## config.mk

```make
export PLATFORM = ihp-sg13g2
export DESIGN_NAME = fetch_queue_flat
export DESIGN_NICKNAME = d
export VERILOG_FILES = /design/src/rtl/fetch_queue_if.sv /design/src/rtl/fetch_queue.sv /design/src/flat_wrapper.sv
export SDC_FILE = /design/constraint.sdc
export NUM_CORES = 1
export LEC_CHECK = 0
export ABC_AREA = 1
export BUFFER_PORTS_ARGS = -buffer_cell sg13g2_buf_4
export CAP_MARGIN = 20
export CELL_PAD_IN_SITES_DETAIL_PLACEMENT = 0
export CELL_PAD_IN_SITES_GLOBAL_PLACEMENT = 1
export CORE_MARGIN = 24
export CORE_UTILIZATION = 42
export CTS_BUF_LIST = sg13g2_buf_8 sg13g2_buf_16
export DETAILED_ROUTE_END_ITERATION = 10
export PLACE_DENSITY = 0.86
export SLEW_MARGIN = 20
export SYNTH_ARGS = -nofsm -noshare
export SYNTH_HDL_FRONTEND = slang
export SYNTH_SLANG_ARGS = --single-unit
```

## constraint.sdc

```tcl
create_clock -name clk -period 2.4 [get_ports clk]
set_input_delay 0.48 -clock clk [delete_from_list [all_inputs] [get_ports clk]]
set_output_delay 0.48 -clock clk [all_outputs]
set_load 0.1 [all_outputs]
```

## src/rtl/fetch_queue_if.sv

```systemverilog
// Bus bundle for fetch_queue: instruction-memory request/response, decode handshake and redirect.
// master = the fetch queue itself, slave = the surrounding core/memory.
interface fetch_queue_if;
    logic        redirect;
    logic [31:0] redirect_pc;
    logic        mem_req;
    logic [31:0] mem_addr;
    logic        mem_ready;
    logic        mem_rvalid;
    logic [31:0] mem_rdata;
    logic        instr_valid;
    logic [31:0] instr;
    logic [31:0] instr_pc;
    logic        decode_ready;

    modport master (
        input  redirect, redirect_pc, mem_ready, mem_rvalid, mem_rdata, decode_ready,
        output mem_req, mem_addr, instr_valid, instr, instr_pc
    );

    modport slave (
        output redirect, redirect_pc, mem_ready, mem_rvalid, mem_rdata, decode_ready,
        input  mem_req, mem_addr, instr_valid, instr, instr_pc
    );
endinterface

```

## src/rtl/fetch_queue.sv

```systemverilog
// Instruction fetch front-end: sequential word fetches, one outstanding request, DEPTH-entry {pc, instr} FIFO.
// Optional macro FETCH_QUEUE_BYPASS_EN lets a kept response reach decode in its arrival cycle when the FIFO is empty.
module fetch_queue #(
    parameter int          DEPTH    = 4,
    parameter logic [31:0] RESET_PC = 32'h0000_0000
) (
    input  logic          clk,
    input  logic          rst,
    fetch_queue_if.master bus
);
    localparam int PW = $clog2(DEPTH);
    localparam int CW = PW + 1;
    localparam int UW = PW + 2;

    localparam logic [1:0] ST_IDLE    = 2'b00;
    localparam logic [1:0] ST_WAIT    = 2'b01;
    localparam logic [1:0] ST_DISCARD = 2'b10;

    localparam logic [UW-1:0] DEPTH_W = UW'(DEPTH);
    localparam logic [PW-1:0] PTR_ONE = PW'(1);
    localparam logic [CW-1:0] CNT_ONE = CW'(1);

    function automatic logic [31:0] align_word(input logic [31:0] addr);
        return {addr[31:2], 2'b00};
    endfunction

    logic [1:0]    state_r;
    logic [1:0]    state_next_s;
    logic [31:0]   fetch_pc_r;
    logic [31:0]   req_pc_r;
    logic [31:0]   pc_mem_r    [DEPTH];
    logic [31:0]   instr_mem_r [DEPTH];
    logic [PW-1:0] rd_ptr_r;
    logic [PW-1:0] wr_ptr_r;
    logic [CW-1:0] count_r;

    logic [UW-1:0] used_s;
    logic          credit_s;
    logic          mem_req_s;
    logic          accept_s;
    logic          resp_keep_s;
    logic          fifo_valid_s;
    logic          bypass_s;
    logic          push_s;
    logic          pop_s;
    logic          instr_valid_s;
    logic [31:0]   instr_s;
    logic [31:0]   instr_pc_s;

    // Request credit, handshake qualification and push/pop decisions
    always_comb begin
        used_s       = {1'b0, count_r} + {{(UW-1){1'b0}}, (state_r == ST_WAIT)};
        credit_s     = (used_s < DEPTH_W);
        // Gated by rst so the request is low while reset is held
        mem_req_s    = rst && credit_s && ((state_r == ST_IDLE) || bus.mem_rvalid);
        accept_s     = mem_req_s && bus.mem_ready;
        resp_keep_s  = bus.mem_rvalid && (state_r == ST_WAIT) && !bus.redirect;
        fifo_valid_s = (count_r != {CW{1'b0}});
`ifdef FETCH_QUEUE_BYPASS_EN
        bypass_s     = resp_keep_s && !fifo_valid_s;
`else
        bypass_s     = 1'b0;
`endif
        push_s       = resp_keep_s && !(bypass_s && bus.decode_ready);
        pop_s        = fifo_valid_s && bus.decode_ready && !bus.redirect;
    end

    // Decode-side view: FIFO head first, bypassed response only when the FIFO is empty
    always_comb begin
        if (fifo_valid_s) begin
            instr_valid_s = 1'b1;
            instr_s       = instr_mem_r[rd_ptr_r];
            instr_pc_s    = pc_mem_r[rd_ptr_r];
        end else if (bypass_s) begin
            instr_valid_s = 1'b1;
            instr_s       = bus.mem_rdata;
            instr_pc_s    = req_pc_r;
        end else begin
            instr_valid_s = 1'b0;
            instr_s       = 32'h0000_0000;
            instr_pc_s    = 32'h0000_0000;
        end
    end

    // Outstanding-request tracking: a redirect turns any in-flight or newly accepted request into DISCARD
    always_comb begin
        if (accept_s) begin
            state_next_s = bus.redirect ? ST_DISCARD : ST_WAIT;
        end else if ((state_r != ST_IDLE) && !bus.mem_rvalid) begin
            state_next_s = ((state_r == ST_WAIT) && !bus.redirect) ? ST_WAIT : ST_DISCARD;
        end else begin
            state_next_s = ST_IDLE;
        end
    end

    // Request state, next fetch address and PC of the outstanding request
    always_ff @(posedge clk or negedge rst) begin
        if (!rst) begin
            state_r    <= ST_IDLE;
            fetch_pc_r <= align_word(RESET_PC);
            req_pc_r   <= align_word(RESET_PC);
        end else begin
            state_r <= state_next_s;
            if (accept_s) begin
                req_pc_r <= fetch_pc_r;
            end
            if (bus.redirect) begin
                fetch_pc_r <= align_word(bus.redirect_pc);
            end else if (accept_s) begin
                fetch_pc_r <= fetch_pc_r + 32'd4;
            end
        end
    end

    // FIFO pointers and occupancy; redirect empties the queue
    always_ff @(posedge clk or negedge rst) begin
        if (!rst) begin
            rd_ptr_r <= {PW{1'b0}};
            wr_ptr_r <= {PW{1'b0}};
            count_r  <= {CW{1'b0}};
        end else if (bus.redirect) begin
            rd_ptr_r <= {PW{1'b0}};
            wr_ptr_r <= {PW{1'b0}};
            count_r  <= {CW{1'b0}};
        end else begin
            if (push_s) begin
                wr_ptr_r <= wr_ptr_r + PTR_ONE;
            end
            if (pop_s) begin
                rd_ptr_r <= rd_ptr_r + PTR_ONE;
            end
            if (push_s && !pop_s) begin
                count_r <= count_r + CNT_ONE;
            end else if (pop_s && !push_s) begin
                count_r <= count_r - CNT_ONE;
            end
        end
    end

    // FIFO storage; contents are only observed through count_r, so no reset is needed
    always_ff @(posedge clk) begin
        if (push_s) begin
            pc_mem_r[wr_ptr_r]    <= req_pc_r;
            instr_mem_r[wr_ptr_r] <= bus.mem_rdata;
        end
    end

    assign bus.mem_req     = mem_req_s;
    assign bus.mem_addr    = fetch_pc_r;
    assign bus.instr_valid = instr_valid_s;
    assign bus.instr       = instr_s;
    assign bus.instr_pc    = instr_pc_s;
endmodule

```

## src/flat_wrapper.sv

```systemverilog
// flat-port wrapper written by rule: the top's interface ports become plain ports
module fetch_queue_flat 
#(
    parameter int          DEPTH    = 4,
    parameter logic [31:0] RESET_PC = 32'h0000_0000
)
  (clk, rst, bus_redirect, bus_redirect_pc, bus_mem_ready, bus_mem_rvalid, bus_mem_rdata, bus_decode_ready, bus_mem_req, bus_mem_addr, bus_instr_valid, bus_instr, bus_instr_pc);
  fetch_queue_if bus_i ();
  input  logic clk;
  input  logic rst;
  input wire logic [$bits(bus_i.redirect)-1:0] bus_redirect;
  input wire logic [$bits(bus_i.redirect_pc)-1:0] bus_redirect_pc;
  input wire logic [$bits(bus_i.mem_ready)-1:0] bus_mem_ready;
  input wire logic [$bits(bus_i.mem_rvalid)-1:0] bus_mem_rvalid;
  input wire logic [$bits(bus_i.mem_rdata)-1:0] bus_mem_rdata;
  input wire logic [$bits(bus_i.decode_ready)-1:0] bus_decode_ready;
  output wire logic [$bits(bus_i.mem_req)-1:0] bus_mem_req;
  output wire logic [$bits(bus_i.mem_addr)-1:0] bus_mem_addr;
  output wire logic [$bits(bus_i.instr_valid)-1:0] bus_instr_valid;
  output wire logic [$bits(bus_i.instr)-1:0] bus_instr;
  output wire logic [$bits(bus_i.instr_pc)-1:0] bus_instr_pc;
  assign bus_i.redirect = bus_redirect;
  assign bus_i.redirect_pc = bus_redirect_pc;
  assign bus_i.mem_ready = bus_mem_ready;
  assign bus_i.mem_rvalid = bus_mem_rvalid;
  assign bus_i.mem_rdata = bus_mem_rdata;
  assign bus_i.decode_ready = bus_decode_ready;
  assign bus_mem_req = bus_i.mem_req;
  assign bus_mem_addr = bus_i.mem_addr;
  assign bus_instr_valid = bus_i.instr_valid;
  assign bus_instr = bus_i.instr;
  assign bus_instr_pc = bus_i.instr_pc;
  fetch_queue #(.DEPTH(DEPTH), .RESET_PC(RESET_PC)) u_core (.clk(clk), .rst(rst), .bus(bus_i));
endmodule
```

=== After elaboration in Yosys (flattened, before gate mapping) ===
Memory sizes are Yosys's and may differ from the RTL's.
Index checks and enable logic that the tools add are counted.

* Equal/unequal tests: 1
* Reduce and logical (&&, ||, !) cells: 23
* Magnitude comparators: 1
* Mux-type cells: 18
* $add $sub $neg: 6

{| class="wikitable"
|+ Operators with widths
! operator !! count
|-
| 32-bit 2-to-1 mux || 4
|-
| 32-bit by 3-bit adder with 32-bit output, second input constant || 1
|-
| 2-bit 2-to-1 mux || 8
|-
| 1-bit logical AND || 11
|-
| 3-bit 2-to-1 mux || 3
|-
| 2-bit nonzero test || 4
|-
| 3-bit nonzero test || 2
|-
| 2-bit by 1-bit adder with 2-bit output, second input constant || 2
|-
| 3-bit by 1-bit adder with 4-bit output || 1
|-
| 1-bit zero test || 4
|-
| 4-bit by 3-bit less-than comparator with 1-bit output, second input constant || 1
|-
| 3-bit by 1-bit adder with 3-bit output, second input constant || 1
|-
| 1-bit 2-to-1 mux || 3
|-
| 3-bit by 1-bit subtractor with 3-bit output, second input constant || 1
|-
| 2-bit by 1-bit == test with 1-bit output, second input constant || 1
|-
| 2-bit zero test || 1
|-
| 1-bit logical OR || 1
|}

* Memories: 2
* Bits in writable memories: 256
* Flip-flop bits (word level): 73
* Output and inout bits: 98

{| class="wikitable"
|+ Memory list
! name !! words !! bits a word !! rd ports !! clocked after memory_dff !! wr ports !! RTL line !! source
|-
| u_core.instr_mem_r || 4 || 32 || 1 || 0 || 1 || fetch_queue.sv:32 || <nowiki>logic [31:0] instr_mem_r [DEPTH];</nowiki>
|-
| u_core.pc_mem_r || 4 || 32 || 1 || 0 || 1 || fetch_queue.sv:31 || <nowiki>logic [31:0] pc_mem_r [DEPTH];</nowiki>
|}

=== Depth between registers and ports, before layout ===
Gate-level depths: netlist (run 1).

* Depth in word-level cells: 8
* Mapped depth: 15
* Mapped depth without buffers: 15

=== Worst setup path before layout (run 1) ===
Ideal clock, no wire load.

* Kind: register to register
* From: reg u_core.fetch_pc_r[4] (netlist: u_core.bus.mem_addr[4])
* To: reg u_core.fetch_pc_r[28] (netlist: u_core.bus.mem_addr[28])
* Cell stages (with the launch flop): 15
* Arrival time: 2.620 ns
* Setup slack: -0.341 ns
* Path buffers: 0
* Period minus slack after synthesis: 2.741 ns
* Cell sequence: dfrbpq_1 -> inv_1 -> nor3_2 -> nand4_1 -> nor3_2 -> nand4_1 -> nor3_2 -> nand4_1 -> nor3_2 -> nand4_1 -> nor2_2 -> nand2_2 -> o21ai_1 -> nand3b_1 -> nand2_1

* Cells in the longest elaborated chain, start to end: 3

{| class="wikitable"
|+ Ends and longest elaborated chain
! what !! RTL line !! source
|-
| from (decl) || fetch_queue.sv:29 || <nowiki>logic [31:0] fetch_pc_r;</nowiki>
|-
| from (signal assigned) || fetch_queue.sv:100 || <nowiki>fetch_pc_r <= align_word(RESET_PC);</nowiki>
|-
| from (signal assigned) || fetch_queue.sv:108 || <nowiki>fetch_pc_r <= align_word(bus.redirect_pc);</nowiki>
|-
| from (signal assigned) || fetch_queue.sv:110 || <nowiki>fetch_pc_r <= fetch_pc_r + 32'd4;</nowiki>
|-
| 32-bit by 3-bit adder with 32-bit output || fetch_queue.sv:110 ||
|-
| 32-bit 2-to-1 mux || fetch_queue.sv:109 || <nowiki>end else if (accept_s) begin</nowiki>
|-
| 32-bit 2-to-1 mux || fetch_queue.sv:107 || <nowiki>if (bus.redirect) begin</nowiki>
|}

Every way passes these cells. The select of a mux whose other input is x is not followed.
A chain may end at the register's enable or synchronous reset.

=== Worst setup path after layout (run 1) ===
* From: reg u_core.fetch_pc_r[2] (netlist: u_core.bus.mem_addr[2])
* To: reg u_core.fetch_pc_r[27] (netlist: u_core.bus.mem_addr[27])

The elaborated chain is that of the path after synthesis.

==> flow_metrics.tcl, run 1 <==
set metrics [dict create \
    boundaryPins 168 \
    critPathLaunchType "flop" \
    r2r_start "u_core.bus.mem_addr[2]" \
    ys_seq_area_frac 0.575 \
    start_util 0.427 \
    slowest_delay_ps 200 \
    finalWorstPathRequiredPeriod_ps 2320 \
    cts_tree "built" \
    wl_metal4_um 597 \
    syn_avg_cell_area_sq_um 15.7 \
    clock_latency_ps 310 \
    nWellTaps 0 \
    vias_per_cell 5.49 \
    tightest_slew_ps 253 \
    layout-drive-gt1-share 0.111 \
    ant_nets 0 \
    postPlaceCellArea_sq_um 32000 \
    gp_congestion 0.527 \
    fin_skew_ps 8.53 \
    r2r_cells 15 \
    crit_end "u_core.bus.mem_addr[27]" \
    cts_made_buffers 49 \
    drv_cap 0 \
    r2r_end "u_core.bus.mem_addr[27]" \
    track_usage 0.0777 \
    critPathLaunch "u_core.bus.mem_addr[2]" \
    drc 0 \
    firstDrtPassIters 4 \
    vdd_drop_max_v 0.00636 \
    routed-via-count 12562 \
    die_area_sq_um 90900 \
    power_density_nw_per_um2 520 \
    critical_path_class "reg -> reg" \
    antenna_found_initial 0 \
    root_buffer "buf_8" \
    ys_types 25 \
    drv_fanout 0 \
    crit_slowest_cell "nand4_1" \
    max_freq_mhz 431 \
    slew_headroom 0.899 \
    grt_pass1_wl_mm 84.9 \
    path_cells "nand2_2 -> nor3_2 -> nand4_1 -> nor3_2 -> nand4_1 -> nor3_2 -> nand4_1 -> buf_2 -> nor3_2 -> nand4_1 -> buf_4 -> nor3_2 -> nand2_2 -> xnor2_1 -> o21ai_1" \
    crit_top_cell "nor3_2" \
    wire_per_inst_um 23.7 \
    p_leak_nw 2020 \
    setup_viol 0 \
    report.final.slew_viol_count 0 \
    area_growth_pct 26.4 \
    core_area_sq_um 63200 \
    die_w_um 302 \
    layoutNonFillerInstCount 2289 \
    fillers 3522 \
    drt_wl_total_mm 54.3 \
    path_max_fanout 4 \
    htree_levels 3 \
    grt_max_degree 9 \
    netlist_instances 1716 \
    first_iter_violations 630 \
    r2r_setup_slack_ps 80 \
    synth_warnings 1 \
    port_buffers 161 \
    hold_violations 0 \
    rsz0062_at_grt "yes" \
    fin_crit_sh 0.967 \
    n_antenna_cell 0 \
    cp.arrival_ps 2490 \
    path_clk_slew_ps 30 \
    synth_seq_cells 317 \
    layout.nets 2360 \
    min_path_type "reg -> reg" \
    grt_pass1_vias 12988 \
    rows 66 \
    metal3WireLength_mm 25.8 \
    final_area_sq_um 34100 \
    worstSetupEndpointType "flop" \
    worst_hold_slack_ps 284 \
    synthFlopType "dfrbpq_1" \
    dp_cells 2221 \
    cts_buffer_depth 3 \
    status "completed" \
    required_ps 2570 \
    syn-cell-area_sq_um 27000 \
    clock-sinks 317 \
    dp_hpwl_mm 41.8 \
    drt-metal2-wl_mm 28.0 \
    die_h_um 302 \
    grt_overflow 0 \
]
## synthesized netlist by cell type (5+ instances only)
library cell / n / area, sq um
buf_1: 122 / 885
a21oi_1: 200 / 1810
nor3_1: 8 / 72.6
nand2b_1: 126 / 1140
o21ai_1: 302 / 2740
nand3_1: 77 / 699
nor3_2: 5 / 81.6
nand2_1: 246 / 1790
nand4_1: 5 / 54.4
inv_1: 169 / 920
nor2_1: 82 / 595
dfrbpq_1: 317 / 15500
xnor2_1: 13 / 189
a22oi_1: 28 / 304
## worst min-delay path by stage
stage          depth (start not counted)                 startpoint                         to
3_5_place_dp                           2     u_core.pc_mem_r[0][14]     u_core.pc_mem_r[0][14]
2_1_floorplan                          1         u_core.rd_ptr_r[1]         u_core.rd_ptr_r[1]
4_1_cts                                2  u_core.instr_mem_r[0][14]  u_core.instr_mem_r[0][14]
6_report                               2     u_core.pc_mem_r[1][28]     u_core.pc_mem_r[1][28]
5_1_grt                                2             bus_mem_rvalid          u_core.state_r[0]
3_3_place_gp                           1         u_core.rd_ptr_r[1]         u_core.rd_ptr_r[1]
## power by group
group / internal (mW) / switching [mW] / total, mW
logic: 1.39 / 3.50 / 4.88
clock network: 2.72 / 1.49 / 4.21
registers: 8.36 / 0.315 / 8.67
## state kept, by name, summed over array words and instances, names as in the netlist
signal,cells
u_core.instr_mem_r,128
u_core.bus.mem_addr,30
u_core.rd_ptr_r,2
u_core.pc_mem_r,120
u_core.wr_ptr_r,2
u_core.req_pc_r,30
u_core.count_r,3
u_core.state_r,2
## layout make-up
class                           count  area [sq um]  area share
Tie cell                          252          1830      0.0536
Inverter                          169           924      0.0270
Clock buffer                       50          2050      0.0600
Sequential cell                   317         15500       0.455
Multi-Input combinational cell   1105          9640       0.282
Timing Repair Buffer              396          4170       0.122
## timing repair
action | in CTS | in global routing
pin swaps | 1 | 9
hold buffers | 0 | 0
setup endpoints to repair | 2 | 7
setup buffers | 1 | 17
endpoints found under the hold margin | 0 | 0
resized for setup | 0 | 1
## metrics by stage
stage	utilization	power [mW]	worst slack (ps)	setup TNS [ps]
3_5_place_dp	0.505	13.6	8.56	0
3_3_place_gp	0.505	13.6	122	0
2_1_floorplan	-	12.2	-146	-765
5_1_grt	0.540	18.5	-56.7	-195
4_1_cts	0.538	17.9	48.8	0
6_report	0.540	17.8	78.8	0
## metal layers
layer / track usage / part of all wire / up-vias
Metal1: - / - / 6797
Metal2: 0.180 / 0.51 / 5622
Metal3: 0.135 / 0.47 / 143
Metal4: 0 / 0.011 / 0
Metal5: 0 / 0 / -
## logic make-up (layout without fill, tap and decap cells)
| logic type | Yosys count | count (layout) | synth area share |
|---|---|---|---|
| AO/OA/AOI/OAI | 531 | 531 | 0.180 |
| other | 2 | 252 | 0.000538 |
| XOR/XNOR | 15 | 15 | 0.00806 |
| buffers and inverters | 292 | 615 | 0.0677 |
| AND/OR/NAND/NOR | 559 | 559 | 0.168 |
| flip-flops | 317 | 317 | 0.575 |
## cell usage in the layout, fill, tap and decap left out
master | synthesis | final
nor2_1 | 82 | 82
a21oi_1 | 200 | 200
buf_4 | 0 | 167
nand2_1 | 246 | 246
nand2b_1 | 126 | 126
buf_1 | 122 | 209
a21o_1 | 1 | 1
nor2_2 | 1 | 1
nand3_1 | 77 | 77
and3_1 | 1 | 1
buf_8 | 1 | 13
nor3_1 | 8 | 7
o21ai_1 | 302 | 302
a22oi_1 | 28 | 28
buf_2 | 0 | 17
buf_16 | 0 | 40
tielo | 1 | 4
nand2_2 | 3 | 3
inv_1 | 169 | 167
dfrbpq_1 | 317 | 312
nor2b_2 | 1 | 1
and2_1 | 2 | 2
xnor2_1 | 13 | 13
inv_2 | 0 | 2
xor2_1 | 2 | 2
nand4_1 | 5 | 5
nor3_2 | 5 | 6
dfrbpq_2 | 0 | 5
nand3b_1 | 2 | 2
tiehi | 1 | 248
## worst max-delay path, delay by kind of cell (launching register included)
kind,cells,cell delay (ps)
XOR/XNOR,1,110
buffers and inverters,2,240
AND/OR/NAND/NOR,11,1550
AO/OA/AOI/OAI,1,100
flip-flops,1,190
(Power assumes the default switching activity.)
==> inputs of run 2 (changes only) <==
--- a/config.mk
+++ b/config.mk
@@ -11,10 +11,10 @@
 export CELL_PAD_IN_SITES_DETAIL_PLACEMENT = 0
 export CELL_PAD_IN_SITES_GLOBAL_PLACEMENT = 1
 export CORE_MARGIN = 24
-export CORE_UTILIZATION = 42
+export CORE_UTILIZATION = 25
 export CTS_BUF_LIST = sg13g2_buf_8 sg13g2_buf_16
 export DETAILED_ROUTE_END_ITERATION = 10
-export PLACE_DENSITY = 0.86
+export PLACE_DENSITY = 0.58
 export SLEW_MARGIN = 20
 export SYNTH_ARGS = -nofsm -noshare
 export SYNTH_HDL_FRONTEND = slang
==> run 2 against run 1 <==
Net effect: setup slack better by 170 ps; total power rose by 2.4%; sequential power is essentially flat; count of clock-buffer cells in the layout unchanged; cell count decreased by 0.83%; global-route usage down 2.4 points; die area up 56%; largest power group unchanged; sequential share of layout area down 0.097 points.
==> flow_metrics.tcl, run 2 (same netlist as run 1, synthesis figures left out) <==
set metrics [dict create \
    status "completed" \
    gp_congestion 0.526 \
    crit_end "u_core.bus.mem_addr[27]" \
    antenna_found_initial 0 \
    ant_nets 0 \
    nWellTaps 0 \
    r2r_end "u_core.bus.mem_addr[27]" \
    vias_per_cell 5.36 \
    post-route-util 0.321 \
    dp_hpwl_mm 45.7 \
    r2r_setup_slack_ps 240 \
    firstDrtPassIters 4 \
    first_iter_violations 408 \
    fin_skew_ps 4.73 \
    routed-via-count 12162 \
    min_path_type "reg -> reg" \
    finalWorstPathRequiredPeriod_ps 2160 \
    rows 86 \
    grt_pass1_vias 13356 \
    setup_viol 0 \
    start_util 0.253 \
    critPathLaunch "u_core.bus.mem_addr[2]" \
    postPlaceCellArea_sq_um 32000 \
    drv_cap 0 \
    root_buffer "buf_16" \
    clock_latency_ps 280 \
    place_ws_ps 148 \
    max_freq_mhz 464 \
    report.final.slew_viol_count 0 \
    clock-sinks 317 \
    core_area_sq_um 107000 \
    grt_overflow 0 \
    worst_hold_slack_ps 283 \
    boundaryPins 168 \
    critical_path_class "reg -> reg" \
    n_antenna_cell 0 \
    p_leak_nw 4690 \
    worstSetupEndpointType "flop" \
    critPathLaunchType "flop" \
    cts_made_buffers 49 \
    cts_tree "built" \
    slew_headroom 0.892 \
    port_buffers 161 \
    required_ps 2550 \
    cp.arrival_ps 2300 \
    path_clk_slew_ps 20 \
    vdd_drop_max_v 0.0171 \
    fin_crit_sh 0.898 \
    drv_fanout 0 \
    track_usage 0.0536 \
    tightest_slew_ps 271 \
    grt_pass1_wl_mm 89.8 \
    die_area_sq_um 142000 \
    die_w_um 377 \
    area_growth_pct 26.7 \
    mostFrequentLayoutCell "dfrbpq_1" \
    path_max_fanout 5 \
    r2r_start "u_core.bus.mem_addr[2]" \
    power_density_nw_per_um2 532 \
    final_area_sq_um 34200 \
    wire_per_inst_um 25.7 \
    layout-drive-gt1-share 0.109 \
    r2r_cells 14 \
    layout.nets 2341 \
    die_h_um 377 \
    drc 0 \
    top_register "u_core.instr_mem_r" \
    final_cell_mix "312 x dfrbpq_1, 302 x o21ai_1, 248 x tiehi, 246 x nand2_1, 200 x a21oi_1" \
    drt_wl_total_mm 58.4 \
    largest_register_ffs 128 \
    cts_buffer_depth 3 \
    finalWorstSetupSlack_ps 245 \
    grt_max_degree 9 \
    htree_levels 3 \
    hold_violations 0 \
    reg_top3 "u_core.instr_mem_r x128, u_core.pc_mem_r x120" \
]
-- run 2: changes by cell type in the layout (fill, tap and decap cells not counted), sizes merged --
cell  previous run  this run
buf            446       427
-- run 2: final cells by class --
cell class | instances | area (sq um)
tie cells | 252 | 1830
multi-input cells | 1105 | 9640
fillers | 7149 | 72500
repair buffers | 377 | 4040
clock buffers | 50 | 2250
inverters | 169 | 922
flip-flops and latches | 317 | 15500
-- run 2: stage by stage --
stage | cells | power [mW] | setup TNS, ps
final | 2270 | 18.2 | 0
after global routing | 2270 | 19.0 | -84.4
after CTS | 2269 | 18.4 | 0
after detailed placement | 2219 | 13.8 | 0
after global placement | 2219 | 13.7 | 0
after floorplan | 1966 | 12.2 | -765
-- run 2: critical path, stage by stage (launching register included) --
cell,delay (ps)
dfrbpq_2,220
nand2_2,90
nor3_2,90
nand4_1,180
nor3_2,150
nand4_1,160
nor3_2,110
nand4_1,160
nor3_2,180
nand4_1,160
buf_4,120
nor3_2,140
nand2_2,80
xnor2_1,110
o21ai_1,80
-- run 2: per-layer routing --
layer | vias up | track usage | routed length (um)
Metal1 | 6766 | - | -
Metal2 | 5365 | 0.113 | 28100
Metal3 | 31 | 0.102 | 30200
Metal4 | 0 | 0 | 103
Metal5 | - | 0 | 0
-- run 2: worst min path at each step --
stage                                    startpoint                         to  cells past startpoint
final                     u_core.instr_mem_r[0][18]  u_core.instr_mem_r[0][18]                      2
after detailed placement   u_core.instr_mem_r[0][8]   u_core.instr_mem_r[0][8]                      2
after global routing            u_core.req_pc_r[23]        u_core.req_pc_r[23]                      2
after global placement     u_core.instr_mem_r[0][6]   u_core.instr_mem_r[0][6]                      2
after floorplan                  u_core.rd_ptr_r[1]         u_core.rd_ptr_r[1]                      1
after CTS                  u_core.instr_mem_r[1][0]   u_core.instr_mem_r[1][0]                      2
-- run 2: timing repair --
action,4_1_cts,5_1_grt
resized for setup,0,1
setup endpoints to repair,0,7
setup buffers,0,1
hold buffers,0,0
hold endpoints to repair,0,0
-- run 2: report_power, final --
group / internal (mW) / switching [mW]
logic: 1.40 / 3.51
clock network: 3.00 / 1.61
registers: 8.36 / 0.314
total: 12.8 / 5.44
